The PDK used here is IHP SG13G2 with a modified .lib file: the timing, capacitance and power values were changed, while the .lef, .gds and wire RC files are unchanged. All results below are for the modified .lib, and differ from what the original PDK gives.

--- src/rtl/rand_share_arbiter.sv ---
// Shares one 16-bit LFSR among round-robin clients. Values are range-reduced by bounded rejection sampling.
// Defining RAND_STATS_EN builds saturating retry/fallback counters; otherwise the stat ports read 0.
module rand_share_arbiter #(
    parameter int          NUM_REQ   = 4,
    parameter logic [15:0] SEED      = 16'hACE1,
    parameter int          MAX_RETRY = 3
) (
    input  logic                   clock,
    input  logic                   reset_n,
    input  logic                   run,
    input  logic [NUM_REQ-1:0]     req,
    input  logic [16*NUM_REQ-1:0]  req_lim,
    output logic [NUM_REQ-1:0]     gnt,
    output logic                   rnd_valid,
    output logic [15:0]            rnd_data,
    output logic                   busy,
    output logic [15:0]            stat_retries,
    output logic [15:0]            stat_fallbacks
);
    localparam int          PW       = $clog2(NUM_REQ);
    localparam int          RW       = $clog2(MAX_RETRY + 2);
    localparam logic [15:0] SEED_EFF = (SEED == 16'h0) ? 16'hACE1 : SEED;

    typedef enum logic [1:0] {IDLE, DRAW, GRANT} state_t;

    state_t               state_q;
    logic [15:0]          lfsr_q;
    logic [PW-1:0]        ptr_q;
    logic [PW-1:0]        win_q;
    logic [15:0]          lim_q;
    logic [15:0]          mask_q;
    logic [RW-1:0]        retry_q;
    logic [NUM_REQ-1:0]   gnt_q;
    logic                 valid_q;
    logic [15:0]          data_q;

    logic                 any_req;
    logic [PW-1:0]        win_d;
    logic [15:0]          lim_d;
    logic [15:0]          mask_d;
    logic [15:0]          lfsr_d;
    logic [15:0]          cand;
    logic                 hit;
    logic                 give_up;
    logic                 retry_ev;
    logic                 fall_ev;
    logic [PW-1:0]        ptr_d;

    assign lfsr_d = {lfsr_q[14:0],
                     lfsr_q[15] ^ lfsr_q[13] ^ lfsr_q[12] ^ lfsr_q[10]};

    // First requester at or after ptr, wrapping.
    always_comb begin
        int j;
        logic [PW-1:0] jj;
        j       = 0;
        jj      = '0;
        any_req = 1'b0;
        win_d   = ptr_q;
        for (int i = 0; i < NUM_REQ; i++) begin
            j = int'(ptr_q) + i;
            if (j >= NUM_REQ) j = j - NUM_REQ;
            jj = PW'(j);
            if (!any_req && req[jj]) begin
                any_req = 1'b1;
                win_d   = jj;
            end
        end
    end

    assign lim_d = req_lim[{win_d, 4'b0000} +: 16];

    // Smallest all-ones mask covering lim-1, i.e. 2^ceil(log2(lim))-1.
    always_comb begin
        logic [15:0] m;
        m = lim_d - 16'd1;
        m = m | (m >> 1);
        m = m | (m >> 2);
        m = m | (m >> 4);
        m = m | (m >> 8);
        mask_d = (lim_d == 16'd0) ? 16'd0 : m;
    end

    assign cand     = lfsr_q & mask_q;
    assign hit      = (lim_q == 16'd0) || (cand < lim_q);
    assign give_up  = (retry_q == RW'(MAX_RETRY));
    assign retry_ev = (state_q == DRAW) && !hit && !give_up;
    assign fall_ev  = (state_q == DRAW) && !hit && give_up;
    assign ptr_d    = (win_q == PW'(NUM_REQ - 1)) ? '0 : win_q + 1'b1;

    always_ff @(posedge clock or negedge reset_n) begin
        if (!reset_n) begin
            state_q <= IDLE;
            lfsr_q  <= SEED_EFF;
            ptr_q   <= '0;
            win_q   <= '0;
            lim_q   <= '0;
            mask_q  <= '0;
            retry_q <= '0;
            gnt_q   <= '0;
            valid_q <= 1'b0;
            data_q  <= '0;
        end else begin
            if (run || state_q == DRAW) lfsr_q <= lfsr_d;
            gnt_q   <= '0;
            valid_q <= 1'b0;
            unique case (state_q)
                IDLE: begin
                    if (any_req) begin
                        win_q   <= win_d;
                        lim_q   <= lim_d;
                        mask_q  <= mask_d;
                        retry_q <= '0;
                        state_q <= DRAW;
                    end
                end
                DRAW: begin
                    if (hit) begin
                        data_q  <= (lim_q == 16'd0) ? lfsr_q : cand;
                        gnt_q   <= NUM_REQ'(1) << win_q;
                        valid_q <= 1'b1;
                        state_q <= GRANT;
                    end else if (fall_ev) begin
                        // cand <= mask < 2*lim, so cand-lim < lim.
                        data_q  <= cand - lim_q;
                        gnt_q   <= NUM_REQ'(1) << win_q;
                        valid_q <= 1'b1;
                        state_q <= GRANT;
                    end else if (retry_ev) begin
                        retry_q <= retry_q + 1'b1;
                    end
                end
                GRANT: begin
                    ptr_q   <= ptr_d;
                    state_q <= IDLE;
                end
                default: state_q <= IDLE;
            endcase
        end
    end

    assign gnt       = gnt_q;
    assign rnd_valid = valid_q;
    assign rnd_data  = data_q;
    assign busy      = (state_q != IDLE);

`ifdef RAND_STATS_EN
    logic [15:0] ret_q;
    logic [15:0] fb_q;

    always_ff @(posedge clock or negedge reset_n) begin
        if (!reset_n) begin
            ret_q <= '0;
            fb_q  <= '0;
        end else begin
            if (retry_ev && ret_q != 16'hFFFF) ret_q <= ret_q + 16'd1;
            if (fall_ev && fb_q != 16'hFFFF) fb_q <= fb_q + 16'd1;
        end
    end

    assign stat_retries   = ret_q;
    assign stat_fallbacks = fb_q;
`else
    assign stat_retries   = 16'd0;
    assign stat_fallbacks = 16'd0;
`endif

endmodule
--- config.mk ---
export PLATFORM = ihp-sg13g2
export DESIGN_NAME = rand_share_arbiter
export DESIGN_NICKNAME = d
export VERILOG_FILES = /design/src/rtl/rand_share_arbiter.sv
export SDC_FILE = /design/constraint.sdc
export NUM_CORES = 1
export LEC_CHECK = 0
export BUFFER_PORTS_ARGS = -buffer_cell sg13g2_buf_2
export CAP_MARGIN = 5
export CORE_MARGIN = 30
export CORE_UTILIZATION = 40
export DETAILED_ROUTE_END_ITERATION = 10
export HOLD_SLACK_MARGIN = 0.12
export LIB_FILES = /design/modified/sg13g2_stdcell_typ_1p20V_25C.lib
export MAX_ROUTING_LAYER = Metal4
export PLACE_DENSITY = 0.73
export SLEW_MARGIN = 20
export SYNTH_ARGS = -nofsm -noshare
export SYNTH_HDL_FRONTEND = slang
export SYNTH_SLANG_ARGS = --single-unit
--- constraint.sdc ---
create_clock -name clock -period 4.01 [get_ports clock]
set_clock_uncertainty 0.1 [all_clocks]
set_input_delay 0.401 -clock clock [delete_from_list [all_inputs] [get_ports clock]]
set_output_delay 0.401 -clock clock [all_outputs]
set_load 0.01 [all_outputs]
--- ihp-sg13g2_excerpts/config.mk ---
# Some lines of ihp-sg13g2/config.mk
# A value set with ?= is a default, which the design's own settings replace.
export DONT_USE_CELLS += \
sg13g2_lgcp_1 \
sg13g2_sighold \
sg13g2_slgcp_1 \
sg13g2_dfrbp_2
export IO_PLACER_V ?= Metal2
export IO_PLACER_H ?= Metal3
export CORE_MARGIN ?= 17.5
export PLACE_DENSITY ?= 0.65
export MIN_ROUTING_LAYER    ?= Metal2
export MAX_ROUTING_LAYER    ?= Metal5
--- ihp-sg13g2_excerpts/tech.lef ---
# Some lines of ihp-sg13g2/lef/sg13g2_tech.lef
LAYER Metal1
  TYPE ROUTING ;
  DIRECTION HORIZONTAL ;
  PITCH 0.42 ;
  WIDTH 0.16 ;
END Metal1
LAYER Metal2
  TYPE ROUTING ;
  DIRECTION VERTICAL ;
  PITCH 0.48 ;
  WIDTH 0.20 ;
END Metal2
LAYER Metal3
  TYPE ROUTING ;
  DIRECTION HORIZONTAL ;
  PITCH 0.42 ;
  WIDTH 0.20 ;
END Metal3
LAYER Metal4
  TYPE ROUTING ;
  DIRECTION VERTICAL ;
  PITCH 0.48 ;
  WIDTH 0.20 ;
END Metal4
LAYER Metal5
  TYPE ROUTING ;
  DIRECTION HORIZONTAL ;
  PITCH 0.42 ;
  WIDTH 0.20 ;
END Metal5
# Some lines of ihp-sg13g2/lef/sg13g2_stdcell.lef
SITE CoreSite
  CLASS CORE ;
  SIZE 0.48 BY 3.78 ;
END CoreSite
--- ihp-sg13g2_excerpts/setRC.tcl ---
# Some lines of ihp-sg13g2/setRC.tcl
# kohm/um and pF/um, for estimates until the routed wires are extracted.
set_layer_rc -layer Metal2 -resistance 2.53519E-03 -capacitance 1.69121E-04
set_layer_rc -layer Metal3 -resistance 1.54329E-03 -capacitance 1.82832E-04
set_layer_rc -layer Metal4 -resistance 6.31424E-04 -capacitance 1.66454E-04
set_layer_rc -layer Metal5 -resistance 6.84051E-04 -capacitance 8.57431E-05
set_wire_rc -signal -resistance 2.07259E-03 -capacitance 1.73072E-04
set_wire_rc -clock -resistance 2.48603E-03 -capacitance 1.44812E-04
--- ihp-sg13g2_excerpts/modified/cells.lib ---
/* modified .lib (not the original values) */
/* Excerpt of the modified library that the flow read. Cells: for some kinds of gate, the type with
   the most instances after synthesis of the first run. It also covers part of the worst setup path
   after layout of the first run. Delay tables are given for some arcs of that path, cut to the rows
   and columns near its slews and loads. Of an arc's conditions, only those that set its delay on
   the path are kept. The other tables are samples, cut to their first index points. Everything else
   is left out. */
/* /design/modified/sg13g2_stdcell_typ_1p20V_25C.lib (modified) */
library (sg13g2_stdcell_typ_1p20V_25C) {
  delay_model : table_lookup;
  capacitive_load_unit (1,pf);
  leakage_power_unit : "1pW";
  time_unit : "1ns";
  voltage_unit : "1V";
  nom_voltage : 1.2;
  power_lut_template (POWER_7x7ds1) {
    variable_1 : input_transition_time;
    variable_2 : total_output_net_capacitance;
  }
  lu_table_template (TIMING_DELAY_7x7ds1) {
    variable_1 : input_net_transition;
    variable_2 : total_output_net_capacitance;
  }
  power_lut_template (passive_POWER_7x1ds1) {
    variable_1 : input_transition_time;
  }
  cell (sg13g2_a21oi_1) {
    area : 9.072;
    cell_leakage_power : 113.332;
    pin (Y) {
      direction : "output";
      function : "!((A1*A2)+B1)";
      timing () {
        related_pin : "A2";
        timing_sense : negative_unate;
        timing_type : combinational;
        cell_fall (TIMING_DELAY_7x7ds1) {
          index_1 ("0.0186, 0.0966");
          index_2 ("0.001, 0.0234");
          values ( \
            "0.0428519, 0.135478", \
            "0.0710747, 0.172071" \
          );
        }
      }
    }
    pin (A1) {
      direction : "input";
      capacitance : 0.00328517;
      rise_capacitance : 0.00325465;
      fall_capacitance : 0.00331569;
    }
    pin (A2) {
      direction : "input";
      capacitance : 0.00332394;
      rise_capacitance : 0.00337444;
      fall_capacitance : 0.00327344;
    }
    pin (B1) {
      direction : "input";
      capacitance : 0.00313734;
      rise_capacitance : 0.00321419;
      fall_capacitance : 0.00306049;
    }
  }
  cell (sg13g2_and2_1) {
    area : 9.072;
    cell_leakage_power : 141.738;
    pin (X) {
      direction : "output";
      function : "(A*B)";
      timing () {
        related_pin : "A";
        timing_sense : positive_unate;
        timing_type : combinational;
        cell_rise (TIMING_DELAY_7x7ds1) {
          index_1 ("0.0186, 0.0966, 0.174");
          index_2 ("0.001, 0.0234");
          values ( \
            "0.0656345, 0.133731", \
            "0.0975023, 0.166563", \
            "0.118415, 0.188293" \
          );
        }
      }
    }
    pin (A) {
      direction : "input";
      capacitance : 0.00284767;
      rise_capacitance : 0.00284969;
      fall_capacitance : 0.00284563;
    }
    pin (B) {
      direction : "input";
      capacitance : 0.00284045;
      rise_capacitance : 0.00290024;
      fall_capacitance : 0.00278067;
    }
  }
  cell (sg13g2_buf_1) {
    area : 7.2576;
    cell_leakage_power : 145.618;
    pin (X) {
      direction : "output";
      function : "A";
      timing () {
        related_pin : "A";
        timing_sense : positive_unate;
        timing_type : combinational;
        cell_rise (TIMING_DELAY_7x7ds1) {
          index_1 ("0.174, 0.3294");
          index_2 ("0.039, 0.0648, 0.108, 0.18");
          values ( \
            "0.162901, 0.217572, 0.308904, 0.461249", \
            "0.187101, 0.241526, 0.33275, 0.484948" \
          );
        }
      }
    }
    pin (A) {
      direction : "input";
      capacitance : 0.00269343;
      rise_capacitance : 0.00272835;
      fall_capacitance : 0.00265852;
    }
  }
  cell (sg13g2_dfrbpq_1) {
    area : 48.9888;
    cell_leakage_power : 551.357;
    pin (Q) {
      direction : "output";
      function : "IQ";
      timing () {
        related_pin : "CLK";
        timing_sense : non_unate;
        timing_type : rising_edge;
        cell_rise (TIMING_DELAY_7x7ds1) {
          index_1 ("0.0186, 0.0966, 0.174");
          index_2 ("0.001, 0.0234");
          values ( \
            "0.109418, 0.155089", \
            "0.135718, 0.181791", \
            "0.153686, 0.199675" \
          );
        }
      }
    }
    pin (CLK) {
      direction : "input";
      capacitance : 0.00332362;
      rise_capacitance : 0.00356322;
      fall_capacitance : 0.00304408;
      internal_power () {
        rise_power (passive_POWER_7x1ds1) {
          index_1 ("0.0186, 0.0966");
          values ( \
            "0.00839557, 0.00810198" \
          );
        }
      }
    }
    pin (D) {
      direction : "input";
      capacitance : 0.00170354;
      rise_capacitance : 0.00169144;
      fall_capacitance : 0.00171566;
    }
    pin (RESET_B) {
      direction : "input";
      capacitance : 0.00610399;
      rise_capacitance : 0.00611591;
      fall_capacitance : 0.00609406;
    }
    ff (IQ,IQN) {
      clear : "RESET_B'";
      clocked_on : "CLK";
      next_state : "D";
    }
  }
  cell (sg13g2_inv_1) {
    area : 5.4432;
    cell_leakage_power : 111.516;
    pin (Y) {
      direction : "output";
      function : "!(A)";
    }
    pin (A) {
      direction : "input";
      capacitance : 0.00289612;
      rise_capacitance : 0.00294839;
      fall_capacitance : 0.00284387;
    }
  }
  cell (sg13g2_inv_4) {
    area : 10.8864;
    pin (Y) {
      direction : "output";
      function : "!(A)";
      timing () {
        related_pin : "A";
        timing_sense : negative_unate;
        timing_type : combinational;
        cell_fall (TIMING_DELAY_7x7ds1) {
          index_1 ("0.0186, 0.0966, 0.174");
          index_2 ("0.001, 0.0936, 0.156");
          values ( \
            "0.0157767, 0.0699509, 0.103735", \
            "0.0310209, 0.114147, 0.150899", \
            "0.0387359, 0.147078, 0.190476" \
          );
        }
      }
    }
    pin (A) {
      direction : "input";
      capacitance : 0.0113333;
      rise_capacitance : 0.0115365;
      fall_capacitance : 0.01113;
    }
  }
  cell (sg13g2_mux2_1) {
    area : 18.144;
    cell_leakage_power : 485.288;
    pin (X) {
      direction : "output";
      function : "(!S*A0)+(S*A1)";
    }
    pin (A0) {
      direction : "input";
      capacitance : 0.0030308;
      rise_capacitance : 0.00307708;
      fall_capacitance : 0.00298451;
    }
    pin (A1) {
      direction : "input";
      capacitance : 0.00314422;
      rise_capacitance : 0.00319032;
      fall_capacitance : 0.00309813;
    }
    pin (S) {
      direction : "input";
      capacitance : 0.00550484;
      rise_capacitance : 0.00555528;
      fall_capacitance : 0.00545439;
    }
  }
  cell (sg13g2_mux4_1) {
    area : 38.1024;
    pin (X) {
      direction : "output";
      function : "(A0*(!S0*!S1))+(A1*(S0*!S1))+(A2*(!S0*S1))+(A3*(S0*S1))";
      timing () {
        related_pin : "S0";
        timing_sense : negative_unate;
        timing_type : combinational;
        when : "(A2 * !A3 * S1)";
        cell_fall (TIMING_DELAY_7x7ds1) {
          index_1 ("0.174, 0.3294");
          index_2 ("0.001, 0.0234, 0.039");
          values ( \
            "0.283057, 0.371036, 0.414523", \
            "0.323564, 0.411335, 0.454646" \
          );
        }
      }
    }
    pin (A0) {
      direction : "input";
      capacitance : 0.00303282;
      rise_capacitance : 0.00308021;
      fall_capacitance : 0.00298542;
    }
    pin (A1) {
      direction : "input";
      capacitance : 0.00300812;
      rise_capacitance : 0.0030526;
      fall_capacitance : 0.00296364;
    }
    pin (A2) {
      direction : "input";
      capacitance : 0.00303134;
      rise_capacitance : 0.00307685;
      fall_capacitance : 0.00298584;
    }
    pin (A3) {
      direction : "input";
      capacitance : 0.00309866;
      rise_capacitance : 0.0031429;
      fall_capacitance : 0.00305442;
    }
    pin (S0) {
      direction : "input";
      capacitance : 0.00899117;
      rise_capacitance : 0.0107154;
      fall_capacitance : 0.00726692;
    }
    pin (S1) {
      direction : "input";
      capacitance : 0.00546967;
      rise_capacitance : 0.0055299;
      fall_capacitance : 0.00540945;
    }
  }
  cell (sg13g2_nand2_1) {
    area : 7.2576;
    cell_leakage_power : 137.305;
    pin (Y) {
      direction : "output";
      function : "!(A*B)";
      internal_power () {
        related_pin : "B";
        rise_power (POWER_7x7ds1) {
          index_1 ("0.0186, 0.0966");
          index_2 ("0.001, 0.0234");
          values ( \
            "0.00205242, 0.00220766", \
            "0.00189191, 0.00206443" \
          );
        }
      }
    }
    pin (A) {
      direction : "input";
      capacitance : 0.00268391;
      rise_capacitance : 0.00272271;
      fall_capacitance : 0.00264512;
    }
    pin (B) {
      direction : "input";
      capacitance : 0.00276965;
      rise_capacitance : 0.00287931;
      fall_capacitance : 0.00265999;
    }
  }
  cell (sg13g2_nand3_1) {
    area : 9.072;
    pin (Y) {
      direction : "output";
      function : "!(A*B*C)";
      timing () {
        related_pin : "B";
        timing_sense : negative_unate;
        timing_type : combinational;
        cell_fall (TIMING_DELAY_7x7ds1) {
          index_1 ("0.0966, 0.174");
          index_2 ("0.001, 0.0234, 0.039");
          values ( \
            "0.0975401, 0.27437, 0.389338", \
            "0.118617, 0.313172, 0.430147" \
          );
        }
      }
    }
    pin (A) {
      direction : "input";
      capacitance : 0.00267819;
      rise_capacitance : 0.00271164;
      fall_capacitance : 0.00264473;
    }
    pin (B) {
      direction : "input";
      capacitance : 0.00279883;
      rise_capacitance : 0.00289687;
      fall_capacitance : 0.00270079;
    }
    pin (C) {
      direction : "input";
      capacitance : 0.00277063;
      rise_capacitance : 0.00288323;
      fall_capacitance : 0.00265802;
    }
  }
  cell (sg13g2_nor2_1) {
    area : 7.2576;
    cell_leakage_power : 86.2404;
    pin (Y) {
      direction : "output";
      function : "!(A+B)";
      timing () {
        related_pin : "A";
        timing_sense : negative_unate;
        timing_type : combinational;
        cell_rise (TIMING_DELAY_7x7ds1) {
          index_1 ("0.174, 0.3294");
          index_2 ("0.001, 0.0234");
          values ( \
            "0.0855301, 0.252004", \
            "0.102683, 0.304071" \
          );
        }
      }
    }
    pin (A) {
      direction : "input";
      capacitance : 0.00337515;
      rise_capacitance : 0.00334352;
      fall_capacitance : 0.00340679;
    }
    pin (B) {
      direction : "input";
      capacitance : 0.00324016;
      rise_capacitance : 0.00332197;
      fall_capacitance : 0.00315833;
    }
  }
  cell (sg13g2_o21ai_1) {
    area : 9.072;
    cell_leakage_power : 151.968;
    pin (Y) {
      direction : "output";
      function : "!((A1+A2)*B1)";
      timing () {
        related_pin : "A1";
        timing_sense : negative_unate;
        timing_type : combinational;
        cell_rise (TIMING_DELAY_7x7ds1) {
          index_1 ("0.0186, 0.0966");
          index_2 ("0.001, 0.0234, 0.039");
          values ( \
            "0.0614942, 0.205737, 0.304505", \
            "0.0877204, 0.235549, 0.334578" \
          );
        }
      }
      internal_power () {
        related_pin : "B1";
        rise_power (POWER_7x7ds1) {
          index_1 ("0.0186, 0.0966");
          index_2 ("0.001, 0.0234, 0.039");
          values ( \
            "0.0022785, 0.00296946, 0.0029592", \
            "0.00207216, 0.00265191, 0.00270434" \
          );
        }
      }
    }
    pin (A1) {
      direction : "input";
      capacitance : 0.0030344;
      rise_capacitance : 0.00311776;
      fall_capacitance : 0.00295103;
    }
    pin (A2) {
      direction : "input";
      capacitance : 0.00300654;
      rise_capacitance : 0.00317479;
      fall_capacitance : 0.00283829;
    }
    pin (B1) {
      direction : "input";
      capacitance : 0.00288867;
      rise_capacitance : 0.00296966;
      fall_capacitance : 0.00280768;
    }
  }
  cell (sg13g2_or2_1) {
    area : 9.072;
    cell_leakage_power : 147.066;
    pin (X) {
      direction : "output";
      function : "(A+B)";
      timing () {
        related_pin : "A";
        timing_sense : positive_unate;
        timing_type : combinational;
        cell_rise (TIMING_DELAY_7x7ds1) {
          index_1 ("0.0186, 0.0966");
          index_2 ("0.001, 0.0234, 0.039");
          values ( \
            "0.05073, 0.110107, 0.149197", \
            "0.0841774, 0.144025, 0.183163" \
          );
        }
      }
    }
    pin (A) {
      direction : "input";
      capacitance : 0.00298719;
      rise_capacitance : 0.00297575;
      fall_capacitance : 0.00299861;
    }
    pin (B) {
      direction : "input";
      capacitance : 0.00277952;
      rise_capacitance : 0.00284224;
      fall_capacitance : 0.00271678;
    }
  }
  cell (sg13g2_tielo) {
    area : 7.2576;
    cell_leakage_power : 56.1126;
    pin (L_LO) {
      direction : "output";
      function : "0";
    }
  }
  cell (sg13g2_xnor2_1) {
    area : 14.5152;
    cell_leakage_power : 223.982;
    pin (Y) {
      direction : "output";
      function : "!(A^B)";
      timing () {
        related_pin : "A";
        timing_sense : non_unate;
        timing_type : combinational;
        cell_rise (TIMING_DELAY_7x7ds1) {
          index_1 ("0.0186, 0.0966, 0.174");
          index_2 ("0.001, 0.0234");
          values ( \
            "0.0527642, 0.180823", \
            "0.0794797, 0.212026", \
            "0.0960758, 0.238976" \
          );
        }
      }
    }
    pin (A) {
      direction : "input";
      capacitance : 0.00522826;
      rise_capacitance : 0.00525913;
      fall_capacitance : 0.0051974;
    }
    pin (B) {
      direction : "input";
      capacitance : 0.00473213;
      rise_capacitance : 0.00475194;
      fall_capacitance : 0.00471232;
    }
  }
}
The following results are with the modified .lib, not the original.
# Use of the excerpt's cells after synthesis of the first run
synth_cells_by_type:
  columns: ["cell_type", "count", "area_um2"]
  rows:
  - ["dfrbpq_1", 78, 3821.1]
  - ["o21ai_1", 63, 571.5]
  - ["nand2_1", 63, 457.2]
  - ["buf_1", 50, 362.9]
  - ["nor2_1", 44, 319.3]
  - ["inv_1", 44, 239.5]
  - ["a21oi_1", 34, 308.4]
  - ["mux2_1", 20, 362.9]
  - ["nand3_1", 18, 163.3]
  - ["mux4_1", 17, 647.7]
  - ["xnor2_1", 13, 188.7]
  - ["and2_1", 13, 117.9]
  - ["or2_1", 9, 81.6]
  - ["inv_4", 2, 21.8]
  - ["tielo", 1, 7.3]
  - ["other types (21)", 157, 1832.0]
  - ["total", 626, 9503.3]

# Slew, load and delay along the final worst setup path of the first run
# With extracted wires. A load is pins plus wire; the timer also models wire resistance, so a delay can differ from the table's value at that load.
layout_launch:
  path_type: "input-to-reg"
  input_arrival_ns: 0.4010
layout_path_arcs:
  columns: ["cell_type", "arc", "edges", "wire_delay_in_ns", "in_slew_ns", "load_cap_pF", "cell_delay_ns", "t_out_ns"]
  rows:
  - ["buf_2", "A -> X", "rise -> rise", 0.0001, 0.0002, 0.0305, 0.0699, 0.4710]
  - ["inv_4", "A -> Y", "rise -> fall", 0.0003, 0.0538, 0.0124, 0.0309, 0.5022]
  - ["o21ai_1", "A1 -> Y", "fall -> rise", 0.0001, 0.0204, 0.0048, 0.0865, 0.5888]
  - ["a21oi_1", "A2 -> Y", "rise -> fall", 0.0000, 0.0759, 0.0038, 0.0757, 0.6645]
  - ["a221oi_1", "C1 -> Y", "fall -> rise", 0.0000, 0.0493, 0.0097, 0.1348, 0.7993]
  - ["buf_1", "A -> X", "rise -> rise", 0.0001, 0.1803, 0.0986, 0.2875, 1.0869]
  - ["buf_1", "A -> X", "rise -> rise", 0.0037, 0.3069, 0.0804, 0.2708, 1.3614]
  - ["mux4_1", "S0 -> X", "rise -> fall", 0.0006, 0.2513, 0.0153, 0.3593, 1.7213]
  - ["nand3b_1", "A_N -> Y", "fall -> fall", 0.0002, 0.0870, 0.0208, 0.2775, 1.9990]
  - ["nor2_1", "A -> Y", "fall -> rise", 0.0002, 0.2440, 0.0070, 0.1417, 2.1409]
  - ["nand3_1", "B -> Y", "rise -> fall", 0.0000, 0.1055, 0.0216, 0.2643, 2.4053]
  - ["nand2_1", "B -> Y", "fall -> rise", 0.0002, 0.2909, 0.0149, 0.1965, 2.6021]
  - ["o21ai_1", "A1 -> Y", "rise -> fall", 0.0000, 0.1529, 0.0019, 0.0827, 2.6848]
layout_path_end:
  t_arrival_ns: 2.6848
  required_time_ns: 4.0585
  path_slack_ns: 1.3737

The following results are with the modified .lib, not the original.
==> flow_metrics.tcl, run 1 <==
set metrics [dict create \
    status "finished with violations" \
    violations "fanout limit" \
    leakage_nw 852 \
    start_util_pct 40.9 \
    die_h_um 214 \
    synth-seq-cells 78 \
    fillers 1343 \
    synth_top_flop_cell "dfrbpq_1" \
    io_buffers 92 \
    multiInputGateArea_um2 4840 \
    place_hpwl_um 16800 \
    fin_util_pct 47.9 \
    clk_pin_slew_ns 0.02 \
    n_tap_cell 0 \
    grt_max_degree 17 \
    power.net_switching_mw 1.66 \
    path_class "input port to flop" \
    yosysTopAreaCell "dfrbpq_1" \
    path_max_fanout 8 \
    power_frac_seq_pct 33.7 \
    chipWidth_um 214 \
    p_clk_share_pct 18.3 \
    powerDensity_nw_per_um2 384 \
    drc 0 \
    max_freq_mhz 379 \
    syn_area_um2 9500 \
    startpoint_type "input port" \
    whs_ns 0.120 \
    io_pins 125 \
    syn_inst 626 \
    synth_top_area_share_pct 40.2 \
    first_global_vias 4790 \
    maxSlewViolCount 0 \
    vias_per_cell 6.11 \
    metal4WireLength_um 406 \
    required_ns 4.06 \
    post-route-period-util_pct 65.7 \
    clkSinkCount 78 \
    syn_area_per_cell_um2 15.2 \
    synth_seq_area_share_pct 40.2 \
    grt_pass1_wl_um 31000 \
    min_period_ns 2.64 \
    nets 819 \
    grt-ovfl-total 0 \
    yosysWarnings 1 \
    antenna_found_initial 0 \
    min_from "rnd_data[2]$_DFFE_PN0P_" \
    vias 4573 \
    p_comb_share_pct 48.0 \
    internal_power_mw 2.61 \
    wire_per_inst_um 27.3 \
    track_usage_pct 8.27 \
    clkLatencyLatePin_ns 0.25 \
    hold_viol 0 \
    drt-pass1-iter-count 4 \
    wl_metal2_um 9320 \
    power_mw 4.27 \
    cp-startpoint "req[3]" \
    synthTopCellsByArea "dfrbpq_1, mux4_1, o21ai_1" \
    metal3WireLength_um 10700 \
    pre_cts_ws_ns 1.15 \
    finalWorstSetupSlack_ns 1.37 \
    syn_to_final_growth_pct 17.1 \
    tns_ns 0 \
    cts_root_buf "buf_8" \
    cts_buffers 17 \
    final_cells 748 \
    tightest_slew_ns 0.456 \
    end_kind "flop" \
    routed_wl_um 20400 \
    clockBufferDepth 2 \
    drv_fanout 1 \
    setup_viol 0 \
    drtAntennaViolNets 0 \
    placementRows 40 \
    cts_resized 0 \
    synth.distinct_cells 36 \
    place_inst 725 \
    maxCapViolCount 0 \
    core_um2 23200 \
    num_antenna_cells 0 \
    cts_tree "done" \
    hp-class "flop to flop" \
    swShare_pct 38.8 \
    rsz0062_at_grt "false" \
    drt_iter0_markers 243 \
    ir_worst_vdd_mv 5.53 \
    layout.area.seq_um2 3820 \
    gp_congestion 0.750 \
    r2r_setup_slack_ns 1.44 \
    r2r-start "ptr_q[1]$_DFFE_PN0P_" \
    h-tree-depth 4 \
    arrival_ns 2.68 \
    slew_headroom_pct 81.8 \
    dpl_cell_area_um2 10300 \
    final_area_um2 11100 \
    drive_gt1_share_pct 15.6 \
    dieArea_um2 45900 \
]
==> power groups by stage <==
stage | clock [mW] | combinational, mW | sequential [mW]
after floorplan | 0 | 1.65 | 1.36
after global placement | 0 | 2.00 | 1.45
after detailed placement | 0 | 2.02 | 1.45
after CTS | 0.793 | 2.04 | 1.44
after global routing | 0.827 | 2.28 | 1.48
final | 0.783 | 2.05 | 1.44
==> repair_timing <==
action / in CTS / in global routing
setup buffers: 0 / 0
hold endpoints to repair: 2 / 1
hold buffers: 3 / 1
==> routing by layer <==
metal | track usage, % | vias up | part of all wire (%)
Metal1 | - | 2444 | -
Metal2 | 12.9 | 2037 | 46
Metal3 | 11.1 | 92 | 52
Metal4 | 0 | 0 | 2.0
Metal5 | - | - | 0
==> critical path, stage by stage <==
cell      delay, ns
buf_2          0.07
inv_4          0.03
o21ai_1        0.09
a21oi_1        0.08
a221oi_1       0.13
buf_1          0.29
buf_1          0.27
mux4_1         0.36
nand3b_1       0.28
nor2_1         0.14
nand3_1        0.26
nand2_1        0.20
o21ai_1        0.08
==> synth_stat cells (11+ instances only) <==
cell and instances:
a21o_1 16, a21oi_1 34, a22oi_1 15, and2_1 13
buf_1 50, dfrbpq_1 78, inv_1 44, mux2_1 20
mux4_1 17, nand2_1 63, nand2b_1 11, nand3_1 18
nor2_1 44, nor3_1 22, nor4_1 12, o21ai_1 63
xnor2_1 13
==> cell usage in the layout (no fill, tap or decap), drive strengths merged, types with 13 or more instances in the layout <==
cell type and instances:
and2 13, xnor2 13, nand3 18, buf 152, a22oi 15, o21ai 63, nand2 63, a21o 16
a21oi 34, dfrbpq 78, mux4 17, inv 47, mux2 20, nor2 44, nor3 23, tielo 32
==> kinds of logic (layout without fill, tap and decap cells) <==
family	Yosys count	after routing	share of synthesized area [%]
flip-flops	78	78	40.2
AND/OR/NAND/NOR	238	238	22.3
multiplexers	37	37	10.6
other	1	32	0.0764
buffers and inverters	112	203	8.78
XOR/XNOR	23	23	3.51
AO/OA/AOI/OAI	137	137	14.5
==> layout make-up <==
cell class                      instances  area share, %
Multi-Input combinational cell        435           43.5
Sequential cell                        78           34.3
Timing Repair Buffer                  137           10.8
Clock buffer                           19           6.90
Inverter                               47           2.41
Tie cell                               32           2.09
==> path summary, 6_finish.rpt <==
kind,to,cells after the start
setup / recovery,mask_q[6]$_DFFE_PN0P_,13
hold / removal,rnd_data[2]$_DFFE_PN0P_,2
setup reg to reg,mask_q[6]$_DFFE_PN0P_,12
hold reg to reg,rnd_data[2]$_DFFE_PN0P_,2
max in group asynchronous,lim_q[13]$_DFFE_PN0P_,4
min in group asynchronous,ptr_q[1]$_DFFE_PN0P_,1
==> flip-flops by register name, indices dropped and copies added (netlist names), 3 cells and up <==
name      flops
retry_q       3
gnt           4
lfsr_q       16
rnd_data     16
lim_q        16
mask_q       16
(Power assumes the default switching activity.)
==> inputs of run 2 (changes only) <==
--- a/config.mk
+++ b/config.mk
@@ -13,7 +13,7 @@
 export HOLD_SLACK_MARGIN = 0.12
 export LIB_FILES = /design/modified/sg13g2_stdcell_typ_1p20V_25C.lib
 export MAX_ROUTING_LAYER = Metal4
-export PLACE_DENSITY = 0.73
+export PLACE_DENSITY = 0.75
 export SLEW_MARGIN = 20
 export SYNTH_ARGS = -nofsm -noshare
 export SYNTH_HDL_FRONTEND = slang
==> constraint.sdc (replaced) <==
create_clock -name clock -period 2.35 [get_ports clock]
set_clock_uncertainty 0.1 [all_clocks]
set_input_delay 0.235 -clock clock [delete_from_list [all_inputs] [get_ports clock]]
set_output_delay 0.235 -clock clock [all_outputs]
set_load 0.01 [all_outputs]
The following results are with the modified .lib, not the original.
==> flow_metrics.tcl, run 2 (same netlist as run 1, synthesis figures left out) <==
set metrics [dict create \
    start_util_pct 40.9 \
    post-route-period-util_pct 90.0 \
    slew_headroom_pct 87.6 \
    cts_hold_buf 4 \
    cp_slowest_cell "mux4_1" \
    path_class "flop to flop" \
    vias_per_cell 6.08 \
    cts_setup_buffers 0 \
    path_max_fanout 7 \
    clk_pin_slew_ns 0.02 \
    chipWidth_um 214 \
    grt_use_metal4_pct 0 \
    track_usage_pct 8.32 \
    leakage_nw 840 \
    tightest_slew_ns 0.311 \
    clkSinkCount 78 \
    clockBufferDepth 2 \
    power.net_switching_mw 2.83 \
    cts_resized 0 \
    grt_pass1_wl_um 31300 \
    tns_ns 0 \
    cts_buffers 17 \
    placementRows 40 \
    finalWorstSetupSlack_ns 0.235 \
    die_h_um 214 \
    p_clk_share_pct 18.0 \
    cts_tree "done" \
    drv_fanout 1 \
    drt-pass1-iter-count 4 \
    num_antenna_cells 0 \
    routed_wl_um 20300 \
    vias 4664 \
    whs_ns 0.117 \
    ir_worst_vdd_mv 20.5 \
    hp-class "flop to flop" \
    nets 838 \
    p_comb_share_pct 48.5 \
    crit_chain "inv_4, o21ai_1, a21oi_1, a221oi_1, buf_4, buf_4, mux4_1, or4_1, nor3_2, nand3_1, nor4_1, o21ai_1" \
    final_common_cell "buf_2" \
    startpoint_type "flop" \
    violations "fanout limit" \
    drt_iter0_markers 240 \
    wire_per_inst_um 26.5 \
    rsz0062_at_grt "false" \
    max_freq_mhz 473 \
    hold_viol 0 \
    cts_root_buf "buf_8" \
    arrival_ns 2.16 \
    grt_max_degree 17 \
    antenna_found_initial 0 \
    clkLatencyLatePin_ns 0.23 \
    drtAntennaViolNets 0 \
    place_hpwl_um 17100 \
    drc 0 \
    min_period_ns 2.12 \
    power_mw 7.34 \
    syn_to_final_growth_pct 18.9 \
    internal_power_mw 4.51 \
    h-tree-depth 4 \
    pre_cts_ws_ns 0.100 \
    dieArea_um2 45900 \
    powerDensity_nw_per_um2 650 \
    gp_congestion 0.749 \
    layout_common_cells "buf_2, dfrbpq_1, o21ai_1, nand2_1, buf_1" \
    maxSlewViolCount 0 \
    status "finished with violations" \
    swShare_pct 38.6 \
    n_tap_cell 0 \
    fin_util_pct 48.7 \
    drive_gt1_share_pct 16.2 \
    core_um2 23200 \
    use_metal2_pct 12.6 \
    io_buffers 92 \
    slowest_delay_ns 0.33 \
    top_usage_layer "Metal2" \
    io_pins 125 \
    grt-ovfl-total 0 \
    first_global_vias 4830 \
    metal3_usage_pct 11.5 \
    maxCapViolCount 0 \
    setup_viol 0 \
    required_ns 2.40 \
    end_kind "flop" \
    power_frac_seq_pct 33.5 \
]
-- run 2: cell types whose count changed in the layout (fill, tap and decap cells not counted) --
| cell | before | now |
|---|---|---|
| buf_2 | 94 | 97 |
| buf_1 | 41 | 53 |
| buf_4 | 0 | 4 |
-- run 2: cell type report --
type	instances	area [um2]
fill	1350	11900
multi-input combinational	435	4840
sequential	78	3820
timing repair buffer	156	1370
clock buffer	19	767
inverter	47	269
tie	32	232
-- run 2: stage by stage --
stage,area (um2),instances
after global routing,11300,767
after CTS,11300,767
after detailed placement,10500,744
after floorplan,9730,657
after global placement,10500,744
final,11300,767
-- run 2: power groups by stage --
| stage | Combinational (mW) | Clock [mW] | Sequential (mW) |
|---|---|---|---|
| finish | 3.56 | 1.32 | 2.46 |
| floorplan | 2.82 | 0 | 2.32 |
| global route | 3.97 | 1.40 | 2.54 |
| CTS | 3.56 | 1.35 | 2.47 |
| global placement | 3.48 | 0 | 2.47 |
| detailed placement | 3.54 | 0 | 2.47 |
-- run 2: worst paths after layout --
check,start,end,slack [ns],cells after the start
max in group asynchronous,reset_n,gnt[2]$_DFF_PN0_,1.24,5
hold / removal,rnd_data[2]$_DFFE_PN0P_,rnd_data[2]$_DFFE_PN0P_,0.12,2
min in group asynchronous,reset_n,lfsr_q[2]$_DFFE_PN0P_,0.36,2
hold reg to reg,rnd_data[2]$_DFFE_PN0P_,rnd_data[2]$_DFFE_PN0P_,0.12,2
setup reg to reg,ptr_q[1]$_DFFE_PN0P_,mask_q[4]$_DFFE_PN0P_,0.23,12
setup / recovery,ptr_q[1]$_DFFE_PN0P_,mask_q[4]$_DFFE_PN0P_,0.23,12
-- run 2: metal layers --
layer	share of wire, %	up-vias	wire (um)
Metal3	53	87	10800
Metal5	0	-	0
Metal4	2.8	0	569
Metal1	-	2474	-
Metal2	44	2103	8980
-- run 2: critical path, delay by kind of cell, from the launching register on --
| family | cells | cell delay (ns) |
|---|---|---|
| DFF | 1 | 0.17 |
| buffers and inverters | 3 | 0.30 |
| AOI/OAI and AO/OA | 4 | 0.34 |
| and+or+nand+nor | 4 | 0.78 |
| muxes | 1 | 0.33 |
==> inputs of run 3 (changes only) <==
--- a/config.mk
+++ b/config.mk
@@ -7,6 +7,7 @@
 export LEC_CHECK = 0
 export BUFFER_PORTS_ARGS = -buffer_cell sg13g2_buf_2
 export CAP_MARGIN = 5
+export CORE_ASPECT_RATIO = 0.9
 export CORE_MARGIN = 30
 export CORE_UTILIZATION = 40
 export DETAILED_ROUTE_END_ITERATION = 10
The following results are with the modified .lib, not the original.
==> flow_metrics.tcl, run 3 (same netlist as run 1, synthesis figures left out) <==
set metrics [dict create \
    place_hpwl_um 17500 \
    setup_viol 0 \
    h-tree-depth 4 \
    drtAntennaViolNets 0 \
    drt_iter0_markers 187 \
    path_class "flop to flop" \
    start_util_pct 40.8 \
    num_antenna_cells 0 \
    cts_setup_buffers 0 \
    multiInputGateArea_um2 4850 \
    n_tap_cell 0 \
    tns_ns 0 \
    final_common_cell "buf_2" \
    whs_ns 0.118 \
    cts_buffers 17 \
    clkSinkCount 78 \
    track_usage_pct 8.50 \
    startpoint_type "flop" \
    final_cells 767 \
    cts_tree "done" \
    pre_cts_ws_ns 0.0313 \
    drv_fanout 1 \
    place_inst 746 \
    grt_max_degree 17 \
    status "finished with violations" \
    max_freq_mhz 461 \
    leakage_nw 849 \
    clockBufferDepth 2 \
    vias 4675 \
    fin_util_pct 48.4 \
    grt_pass1_wl_um 32100 \
    chipWidth_um 222 \
    clkLatencyLatePin_ns 0.24 \
    gp_congestion 0.755 \
    end_kind "flop" \
    io_pins 125 \
    slew_headroom_pct 86.7 \
    placementRows 38 \
    powerDensity_nw_per_um2 655 \
    dieArea_um2 45900 \
    syn_to_final_growth_pct 18.7 \
    die_h_um 206 \
    min_period_ns 2.17 \
    fillers 1347 \
    drc 0 \
    ir_worst_vdd_mv 18.7 \
    final_area_um2 11300 \
    drive_gt1_share_pct 16.0 \
    layout.area.seq_um2 3820 \
    post-route-period-util_pct 92.3 \
    routed_wl_um 21000 \
    clk_pin_slew_ns 0.02 \
    wire_per_inst_um 27.4 \
    hold_viol 0 \
    cts_root_buf "buf_8" \
    drt-pass1-iter-count 4 \
    required_ns 2.40 \
    arrival_ns 2.22 \
    dpl_cell_area_um2 10500 \
    violations "fanout limit" \
    io_buffers 92 \
    finalWorstSetupSlack_ns 0.182 \
    tightest_slew_ns 0.334 \
    layout_common_cells "buf_2, dfrbpq_1, o21ai_1, nand2_1, buf_1" \
    nets 838 \
    grt-ovfl-total 0 \
    first_global_vias 4925 \
    power_mw 7.38 \
    core_um2 23300 \
    maxCapViolCount 0 \
    maxSlewViolCount 0 \
    hp-class "flop to flop" \
    rsz0062_at_grt "false" \
    vias_per_cell 6.10 \
    antenna_found_initial 0 \
    path_max_fanout 7 \
]
## run 3: critical path, stage by stage, from the launching register on
cell and delay (ns):
dfrbpq_1 0.16, inv_4 0.04, o21ai_1 0.09, a21oi_1 0.08
a221oi_1 0.10, buf_2 0.15, buf_1 0.17, mux4_1 0.32
nor4_1 0.22, and3_1 0.19, xnor2_1 0.07, a221oi_1 0.23
nand3b_1 0.15
## run 3: worst paths after layout
path                                         start                        to  slack (ns)  cells past startpoint
setup / recovery              ptr_q[1]$_DFFE_PN0P_     mask_q[8]$_DFFE_PN0P_        0.18                     12
hold / removal             rnd_data[2]$_DFFE_PN0P_   rnd_data[2]$_DFFE_PN0P_        0.12                      2
setup reg to reg              ptr_q[1]$_DFFE_PN0P_     mask_q[8]$_DFFE_PN0P_        0.18                     12
hold reg to reg            rnd_data[2]$_DFFE_PN0P_   rnd_data[2]$_DFFE_PN0P_        0.12                      2
max in group asynchronous                  reset_n    mask_q[10]$_DFFE_PN0P_        1.35                      4
min in group asynchronous                  reset_n  rnd_data[10]$_DFFE_PN0P_        0.36                      2
## run 3: cell type report
class	instances	share of cell area [%]
inverter	47	2.38
sequential	78	33.9
tie	32	2.06
timing repair buffer	156	11.9
multi-input combinational	435	43.0
clock buffer	19	6.80
## run 3: timing repair
item | in CTS | in global routing
hold buffers | 2 | 0
endpoints found under the hold margin | 2 | 0
gates resized for setup | 0 | 1
endpoints found under the setup margin | 0 | 1
## run 3: routing by layer
metal | GRT usage, % | vias to the layer above | wire [um]
Metal3 | 11.9 | 103 | 11200
Metal4 | 0.277 | 0 | 616
Metal1 | - | 2476 | -
Metal5 | - | - | 0
Metal2 | 12.5 | 2096 | 9170
## run 3: report_power, final
part / switching [mW] / internal [mW]
Clock: 0.484 / 0.845
Sequential: 0.426 / 2.04
Combinational: 1.97 / 1.62
Total: 2.88 / 4.50
